[src/rtl/vga_frame_monitor_if.sv]
// VGA stream from the generator as seen by the frame monitor.
// The generator side drives the bundle; the monitor side only observes it.
interface vga_frame_monitor_if;
    logic       HS;
    logic       VS;
    logic [3:0] RED;
    logic [3:0] GREEN;
    logic [3:0] BLUE;

    modport master (output HS, VS, RED, GREEN, BLUE);
    modport slave  (input  HS, VS, RED, GREEN, BLUE);
endinterface

[src/rtl/vga_frame_monitor.sv]
// VGA frame monitor: recovers pixel coordinates from HS/VS timing, checks line/frame timing
// and reports a per-frame checksum plus count and bounding box of TARGET_RGB pixels.
module vga_frame_monitor #(
    parameter int          CLKS_PER_PIXEL = 4,
    parameter int          SAMPLE_PHASE   = 2,
    parameter int          H_START        = 144,
    parameter int          H_ACTIVE       = 640,
    parameter int          H_TOTAL        = 800,
    parameter int          V_START        = 35,
    parameter int          V_ACTIVE       = 480,
    parameter bit          SYNC_POL       = 1'b0,
    parameter logic [11:0] TARGET_RGB     = 12'hF00
) (
    input  logic               clk,
    input  logic               clk_reset,
    vga_frame_monitor_if.slave vga,
    output logic               pix_valid,
    output logic [9:0]         pix_x,
    output logic [9:0]         pix_y,
    output logic [11:0]        pix_rgb,
    output logic               frame_done,
    output logic [15:0]        frame_checksum,
    output logic [18:0]        frame_target_n,
    output logic [9:0]         frame_min_x,
    output logic [9:0]         frame_min_y,
    output logic [9:0]         frame_max_x,
    output logic [9:0]         frame_max_y,
    output logic               locked,
    output logic               sync_error
);

    localparam int              PW           = (CLKS_PER_PIXEL > 1) ? $clog2(CLKS_PER_PIXEL) : 1;
    localparam logic [PW-1:0]   PHASE_LAST   = PW'(CLKS_PER_PIXEL - 1);
    localparam logic [PW-1:0]   PHASE_SAMPLE = PW'(SAMPLE_PHASE);
    localparam logic [10:0]     H_FIRST      = 11'(H_START);
    localparam logic [10:0]     H_END        = 11'(H_START + H_ACTIVE);
    localparam logic [10:0]     H_LAST       = 11'(H_TOTAL - 1);
    localparam logic [10:0]     V_FIRST      = 11'(V_START);
    localparam logic [10:0]     V_END        = 11'(V_START + V_ACTIVE);
    localparam logic [10:0]     CNT_MAX      = 11'h7FF;
    localparam logic [18:0]     TN_MAX       = 19'h7FFFF;
    localparam logic [9:0]      COORD_MAX    = 10'h3FF;

    typedef enum logic [1:0] {
        UNLOCKED = 2'd0,
        BLANK    = 2'd1,
        ACTIVE   = 2'd2
    } state_t;

    state_t          state;
    state_t          state_nxt;

    logic            hs_r1;
    logic            hs_r2;
    logic            vs_r1;
    logic            vs_r2;
    logic [11:0]     rgb_r1;
    logic [11:0]     rgb_r2;

    logic            hs_edge;
    logic            vs_edge;

    logic [PW-1:0]   phase;
    logic [10:0]     h_cnt;
    logic [10:0]     v_cnt;
    logic [10:0]     v_cnt_nxt;

    logic            line_err;
    logic            frame_err;
    logic            any_err;
    logic            frame_end;

    logic            sample_cycle;
    logic            frame_commit;
    logic            acc_clear;

    logic [15:0]     cks;
    logic [18:0]     tn;
    logic [9:0]      min_x;
    logic [9:0]      min_y;
    logic [9:0]      max_x;
    logic [9:0]      max_y;

    logic [15:0]     cks_upd;
    logic [18:0]     tn_upd;
    logic [9:0]      min_x_upd;
    logic [9:0]      min_y_upd;
    logic [9:0]      max_x_upd;
    logic [9:0]      max_y_upd;

    // Two register stages: r1 against r2 gives the assert edge, r2 RGB lines up with the pixel counters.
    always_ff @(posedge clk) begin
        if (clk_reset) begin
            hs_r1  <= 1'b0;
            hs_r2  <= 1'b0;
            vs_r1  <= 1'b0;
            vs_r2  <= 1'b0;
            rgb_r1 <= 12'h000;
            rgb_r2 <= 12'h000;
        end else begin
            hs_r1  <= vga.HS;
            hs_r2  <= hs_r1;
            vs_r1  <= vga.VS;
            vs_r2  <= vs_r1;
            rgb_r1 <= {vga.RED, vga.GREEN, vga.BLUE};
            rgb_r2 <= rgb_r1;
        end
    end

    assign hs_edge = (hs_r1 == SYNC_POL) && (hs_r2 != SYNC_POL);
    assign vs_edge = (vs_r1 == SYNC_POL) && (vs_r2 != SYNC_POL);

    always_comb begin
        v_cnt_nxt = v_cnt;
        if (vs_edge) begin
            v_cnt_nxt = 11'd0;
        end else if (hs_edge && (v_cnt != CNT_MAX)) begin
            v_cnt_nxt = v_cnt + 11'd1;
        end
    end

    // Counters saturate so a lost sync can never wrap around into a false match.
    always_ff @(posedge clk) begin
        if (clk_reset) begin
            phase <= '0;
            h_cnt <= 11'd0;
            v_cnt <= 11'd0;
        end else begin
            v_cnt <= v_cnt_nxt;
            if (hs_edge) begin
                phase <= '0;
                h_cnt <= 11'd0;
            end else if (phase == PHASE_LAST) begin
                phase <= '0;
                if (h_cnt != CNT_MAX) begin
                    h_cnt <= h_cnt + 11'd1;
                end
            end else begin
                phase <= phase + PW'(1);
            end
        end
    end

    // Any VS edge while ACTIVE is early by construction; in BLANK only the top-of-frame lines are early.
    assign line_err  = hs_edge && (state != UNLOCKED) && (h_cnt != H_LAST);
    assign frame_err = vs_edge && (state != UNLOCKED) && (v_cnt < V_END);
    assign any_err   = line_err || frame_err;
    assign frame_end = (state == ACTIVE) && hs_edge && (v_cnt_nxt == V_END) && !any_err;

    always_ff @(posedge clk) begin
        if (clk_reset) begin
            state <= UNLOCKED;
        end else begin
            state <= state_nxt;
        end
    end

    always_comb begin
        state_nxt = state;
        unique case (state)
            UNLOCKED: if (vs_edge) state_nxt = BLANK;
            BLANK:    if (hs_edge && (v_cnt_nxt == V_FIRST)) state_nxt = ACTIVE;
            ACTIVE:   if (frame_end) state_nxt = BLANK;
            default:  state_nxt = UNLOCKED;
        endcase
        if (any_err) begin
            state_nxt = vs_edge ? BLANK : UNLOCKED;
        end
    end

    always_comb begin
        sample_cycle = 1'b0;
        frame_commit = 1'b0;
        acc_clear    = 1'b0;
        if ((state == ACTIVE) && (phase == PHASE_SAMPLE) && (h_cnt >= H_FIRST) &&
            (h_cnt < H_END) && !any_err) begin
            sample_cycle = 1'b1;
        end
        if (frame_end) begin
            frame_commit = 1'b1;
            acc_clear    = 1'b1;
        end
        if (vs_edge && ((state == UNLOCKED) || any_err)) begin
            acc_clear = 1'b1;
        end
    end

    always_ff @(posedge clk) begin
        if (clk_reset) begin
            pix_valid <= 1'b0;
            pix_x     <= 10'd0;
            pix_y     <= 10'd0;
            pix_rgb   <= 12'h000;
        end else begin
            pix_valid <= sample_cycle;
            if (sample_cycle) begin
                pix_x   <= 10'(h_cnt - H_FIRST);
                pix_y   <= 10'(v_cnt - V_FIRST);
                pix_rgb <= rgb_r2;
            end
        end
    end

    always_comb begin
        cks_upd   = cks;
        tn_upd    = tn;
        min_x_upd = min_x;
        min_y_upd = min_y;
        max_x_upd = max_x;
        max_y_upd = max_y;
        if (pix_valid) begin
            cks_upd = {cks[14:0], cks[15]} ^ {4'h0, pix_rgb};
            if (pix_rgb == TARGET_RGB) begin
                if (tn != TN_MAX) tn_upd = tn + 19'd1;
                if (pix_x < min_x) min_x_upd = pix_x;
                if (pix_y < min_y) min_y_upd = pix_y;
                if (pix_x > max_x) max_x_upd = pix_x;
                if (pix_y > max_y) max_y_upd = pix_y;
            end
        end
    end

    // A pixel landing in the commit cycle still belongs to the finished frame, hence the _upd values.
    always_ff @(posedge clk) begin
        if (clk_reset) begin
            cks   <= 16'h0000;
            tn    <= 19'd0;
            min_x <= 10'd0;
            min_y <= 10'd0;
            max_x <= 10'd0;
            max_y <= 10'd0;
        end else if (acc_clear) begin
            cks   <= 16'h0000;
            tn    <= 19'd0;
            min_x <= COORD_MAX;
            min_y <= COORD_MAX;
            max_x <= 10'd0;
            max_y <= 10'd0;
        end else begin
            cks   <= cks_upd;
            tn    <= tn_upd;
            min_x <= min_x_upd;
            min_y <= min_y_upd;
            max_x <= max_x_upd;
            max_y <= max_y_upd;
        end
    end

    always_ff @(posedge clk) begin
        if (clk_reset) begin
            frame_done     <= 1'b0;
            frame_checksum <= 16'h0000;
            frame_target_n <= 19'd0;
            frame_min_x    <= 10'd0;
            frame_min_y    <= 10'd0;
            frame_max_x    <= 10'd0;
            frame_max_y    <= 10'd0;
        end else begin
            frame_done <= frame_commit;
            if (frame_commit) begin
                frame_checksum <= cks_upd;
                frame_target_n <= tn_upd;
                frame_min_x    <= min_x_upd;
                frame_min_y    <= min_y_upd;
                frame_max_x    <= max_x_upd;
                frame_max_y    <= max_y_upd;
            end
        end
    end

    always_ff @(posedge clk) begin
        if (clk_reset) begin
            locked     <= 1'b0;
            sync_error <= 1'b0;
        end else if (any_err) begin
            locked     <= 1'b0;
            sync_error <= 1'b1;
        end else if (frame_commit) begin
            locked     <= 1'b1;
        end
    end

endmodule

[src/flat_wrapper.sv]
// flat-port wrapper written by rule: the top's interface ports become plain ports
module vga_frame_monitor_flat 
#(
    parameter int          CLKS_PER_PIXEL = 4,
    parameter int          SAMPLE_PHASE   = 2,
    parameter int          H_START        = 144,
    parameter int          H_ACTIVE       = 640,
    parameter int          H_TOTAL        = 800,
    parameter int          V_START        = 35,
    parameter int          V_ACTIVE       = 480,
    parameter bit          SYNC_POL       = 1'b0,
    parameter logic [11:0] TARGET_RGB     = 12'hF00
)
  (clk, clk_reset, pix_valid, pix_x, pix_y, pix_rgb, frame_done, frame_checksum, frame_target_n, frame_min_x, frame_min_y, frame_max_x, frame_max_y, locked, sync_error, vga_HS, vga_VS, vga_RED, vga_GREEN, vga_BLUE);
  vga_frame_monitor_if vga_i ();
  input  logic clk;
  input  logic clk_reset;
  output logic pix_valid;
  output logic [9:0] pix_x;
  output logic [9:0] pix_y;
  output logic [11:0] pix_rgb;
  output logic frame_done;
  output logic [15:0] frame_checksum;
  output logic [18:0] frame_target_n;
  output logic [9:0] frame_min_x;
  output logic [9:0] frame_min_y;
  output logic [9:0] frame_max_x;
  output logic [9:0] frame_max_y;
  output logic locked;
  output logic sync_error;
  input wire logic [$bits(vga_i.HS)-1:0] vga_HS;
  input wire logic [$bits(vga_i.VS)-1:0] vga_VS;
  input wire logic [$bits(vga_i.RED)-1:0] vga_RED;
  input wire logic [$bits(vga_i.GREEN)-1:0] vga_GREEN;
  input wire logic [$bits(vga_i.BLUE)-1:0] vga_BLUE;
  assign vga_i.HS = vga_HS;
  assign vga_i.VS = vga_VS;
  assign vga_i.RED = vga_RED;
  assign vga_i.GREEN = vga_GREEN;
  assign vga_i.BLUE = vga_BLUE;
  vga_frame_monitor #(.CLKS_PER_PIXEL(CLKS_PER_PIXEL), .SAMPLE_PHASE(SAMPLE_PHASE), .H_START(H_START), .H_ACTIVE(H_ACTIVE), .H_TOTAL(H_TOTAL), .V_START(V_START), .V_ACTIVE(V_ACTIVE), .SYNC_POL(SYNC_POL), .TARGET_RGB(TARGET_RGB)) u_core (.clk(clk), .clk_reset(clk_reset), .vga(vga_i), .pix_valid(pix_valid), .pix_x(pix_x), .pix_y(pix_y), .pix_rgb(pix_rgb), .frame_done(frame_done), .frame_checksum(frame_checksum), .frame_target_n(frame_target_n), .frame_min_x(frame_min_x), .frame_min_y(frame_min_y), .frame_max_x(frame_max_x), .frame_max_y(frame_max_y), .locked(locked), .sync_error(sync_error));
endmodule
[config.mk]
export PLATFORM = ihp-sg13g2
export DESIGN_NAME = vga_frame_monitor_flat
export DESIGN_NICKNAME = d
export VERILOG_FILES = /design/src/rtl/vga_frame_monitor_if.sv /design/src/rtl/vga_frame_monitor.sv /design/src/flat_wrapper.sv
export SDC_FILE = /design/constraint.sdc
export NUM_CORES = 1
export LEC_CHECK = 0
export ABC_CLOCK_PERIOD_IN_PS = 2150
export BUFFER_PORTS_ARGS = -buffer_cell sg13g2_buf_2
export CORE_AREA = 20 20 214 217
export DETAILED_ROUTE_END_ITERATION = 16
export DIE_AREA = 0 0 234 237
export PLACE_DENSITY = 0.92
export SETUP_SLACK_MARGIN = 0.3
export SYNTH_ARGS = -nofsm -noshare
export SYNTH_HDL_FRONTEND = slang
export SYNTH_SLANG_ARGS = --single-unit
export TNS_END_PERCENT = 10
[constraint.sdc]
create_clock -name clk -period 2.15 [get_ports clk]
set_input_delay 0.43 -clock clk [delete_from_list [all_inputs] [get_ports clk]]
set_output_delay 0.43 -clock clk [all_outputs]
set_load 0.02 [all_outputs]
==> flow_summary.ini <==
[run_status]
outcome = complete, no violations

[floorplanning]
initial_utilization_pct = 58.71
die_area_um2 = 55460
fp.dieW_um = 234
die_h_um = 237
tap_cells = 0
rows = 51
ioPinCount = 127
core_area_um2 = 37290

[sta]
slew_viol_final = 0
final.setup_skew_ns = 0.01091
slew_headroom_pct = 86.11
tightestPinTransition_ns = 0.3483
fmax_ghz = 0.5229
hold_violations = 0
rsz0062_at_grt = true
fin_hold_ws_ns = 0.2534
fin_crit_sh_pct = 88.95
fin_setup_tns_ns = 0
period_minus_slack_ns = 1.912
setup_viol = 0
drv_fanout = 0

[global_routing]
grt_max_degree = 9
grt.total_usage_pct = 10.40
grt.overflow.total = 0
grt_pass1_vias = 10340
antenna_found_initial = 0
grt_pass1_wl_um = 68880

[clocking]
clk_path_buf_depth = 3
cts_htree_levels = 3
clk_latency_ns = 0.30
cts_hold_buf = 0
root_buffer = buf_8
clk_pin_slew_ns = 0.03
cts_tree = done
clock_sinks = 240
cts_buffers = 39

[setup_path]
crit_slowest_cell = dfrbpq_2
path_buf_inv = 5
crit_arrival_ns = 2.07
critPathKind = flip-flop to flip-flop
rrSetupSlack_ns = 0.24
critPathCaptureType = flip-flop
crit_top_cell = buf_2
r2r-end = u_core.pix_rgb[3]
cp_top_family = simple AND/OR/NAND/NOR gates
rr_worst_depth = 12
path_max_fanout = 8
timing.rr.start = u_core.h_cnt[5]
cp_data_required_time_ns = 2.31
path_cells = or4_1 -> or3_1 -> a221oi_1 -> buf_2 -> buf_1 -> nand4_1 -> buf_2 -> nand2b_1 -> buf_2 -> buf_1 -> nand2_1 -> a21oi_1
start_kind = flip-flop
slowest_delay_ns = 0.21

[pwr]
p_total_uw = 10140
p_switching_uw = 1487
seqPwrFrac_pct = 60.4
p_int_uw = 8650
p_leak_uw = 0.8325
irDropWorstVdd_uv = 5529
pwr-share-clk_pct = 37.1
p_comb_share_pct = 2.5
power_density_nw_per_um2 = 371.4
swShare_pct = 14.67

[final_layout]
final_cell_mix = tiehi, dfrbpq_1, a21oi_1
insertedDiodeCount = 0
nFillCells = 1458
drive_above_1_share_pct = 14.50
nNetsFinal = 1809
syn_to_final_growth_pct = 24.69
final_common_cell = tiehi
fin_util_pct = 73.21

[synthesis]
yosysWarnings = 1
synth_top_area_share_pct = 53.70
netlist_instances = 1327
synth_cell_types = 32
avgSynthCellArea_um2 = 16.50
synth-seq-area-share_pct = 53.70
synth_seq_cells = 240
synth_top_area_cell = dfrbpq_1
synth_ff_type = dfrbpq_1
synthTopCellsByArea = dfrbpq_1, a21oi_1, nand2_1, nor2_1, o21ai_1
synth_area_um2 = 21890

[routing]
avgViaCountPerCell = 6.129
dr_wl_metal3_um = 18030
drt.antenna.violating_nets = 0
remaining_drc_errors = 0
drt-metal2-wl_um = 24320
drt_iter0_markers = 848
dr.pass1.iters = 5
wl_um = 46510
metal4_wirelength_um = 4164
wl_per_cell_um = 25.94
via_count = 10990

[min_path]
min_path_cells = 1
hp-start = u_core.rgb_r1[1]
hp-class = flip-flop to flip-flop
min_to = u_core.rgb_r2[1]

[flow_run]
maxCapViolations = 0

[placement]
portBuffers = 126
gp_congestion = 0.5289
hpwl_um = 33460
## power groups by stage
stage / Sequential, µW / Combinational [µW] / Clock [µW]
after global placement: 6170 / 219 / 0
after global routing: 6130 / 280 / 3930
after CTS: 6120 / 232 / 3770
after floorplan: 6160 / 173 / 0
final: 6130 / 253 / 3760
after detailed placement: 6170 / 227 / 0
## metal layers
metal	part of all wire, %	up-vias	global-route usage (%)
Metal5	0.0022	-	0
Metal1	-	5383	-
Metal2	52	4953	28.12
Metal3	39	652	14.46
Metal4	9.0	2	0.7287
## sequential cells by signal (all words and copies together) (netlist names), 11 cells and up
signal / cells
u_core.h_cnt: 11
u_core.tn: 19
u_core.rgb_r2: 12
u_core.frame_checksum: 16
u_core.rgb_r1: 12
u_core.frame_target_n: 19
u_core.cks: 16
u_core.pix_rgb: 12
u_core.v_cnt: 11
## worst register-to-register path, delay by kind of cell, from the launching register on
kind,cells,stage delay (ns)
compound gates,2,0.25
buf+inv,5,0.61
flops,1,0.21
simple gates,5,0.72
## kinds of logic (layout without fill, tap and decap cells)
| kind of cell | after synthesis | after routing | share of synthesized area, % |
|---|---|---|---|
| xor gates and xnor gates | 45 | 45 | 2.983 |
| muxes | 31 | 31 | 2.569 |
| AOI/OAI and AO/OA | 269 | 269 | 11.69 |
| DFF | 240 | 240 | 53.70 |
| and+or+nand+nor | 581 | 581 | 23.41 |
| other | 1 | 240 | 0.03315 |
| buffers and inverters | 160 | 387 | 5.610 |
## stage by stage
stage | setup slack (ns) | cell area, µm² | cells
6_report | 0.2376 | 27300 | 1793
5_1_grt | 0.1232 | 27300 | 1793
4_1_cts | 0.2794 | 26810 | 1767
3_5_place_dp | 0.06239 | 25010 | 1716
3_3_place_gp | 0.1670 | 25010 | 1716
2_1_floorplan | 0.4596 | 23630 | 1566
## worst max path at each step
stage,slack [ns],depth (start not counted),start,to
2_1_floorplan,0.46,11,u_core.h_cnt[5],u_core.state[1]
6_report,0.24,12,u_core.h_cnt[5],u_core.pix_rgb[3]
3_5_place_dp,0.06,9,u_core.v_cnt[3],u_core.cks[6]
4_1_cts,0.28,12,u_core.v_cnt[5],u_core.frame_target_n[7]
5_1_grt,0.12,12,u_core.h_cnt[9],u_core.pix_rgb[3]
3_3_place_gp,0.17,9,u_core.v_cnt[3],u_core.cks[7]
## cell type report
type	count	area (µm²)	share of cell area, %
multi-input combinational	926	9061	33.19
sequential	240	11780	43.16
clock buffer	41	1664	6.095
inverter	50	272.2	0.9969
tie	240	1742	6.380
timing repair buffer	296	2778	10.18
## cells in the mapped netlist, types with 8 or more instances
library cell  instances
a21o_1               14
a21oi_1             166
a221oi_1             10
a22oi_1               8
and2_1               37
and3_1               13
and4_1               17
buf_1                77
buf_2                20
buf_4                10
dfrbpq_1            240
inv_1                50
mux2_1               31
nand2_1             152
nand2b_1             55
nand3_1              38
nand4_1              25
nor2_1               95
nor2b_1              61
nor3_1               47
nor4_1               19
o21ai_1              71
or4_1                 8
xnor2_1              28
xor2_1               17
## what timing repair did
action | CTS | global route
pin swaps | 4 | 16
setup buffers | 10 | 26
gates resized for setup | 16 | 57
setup endpoints to repair | 154 | 180
Power figures use the tool's default switching activity.
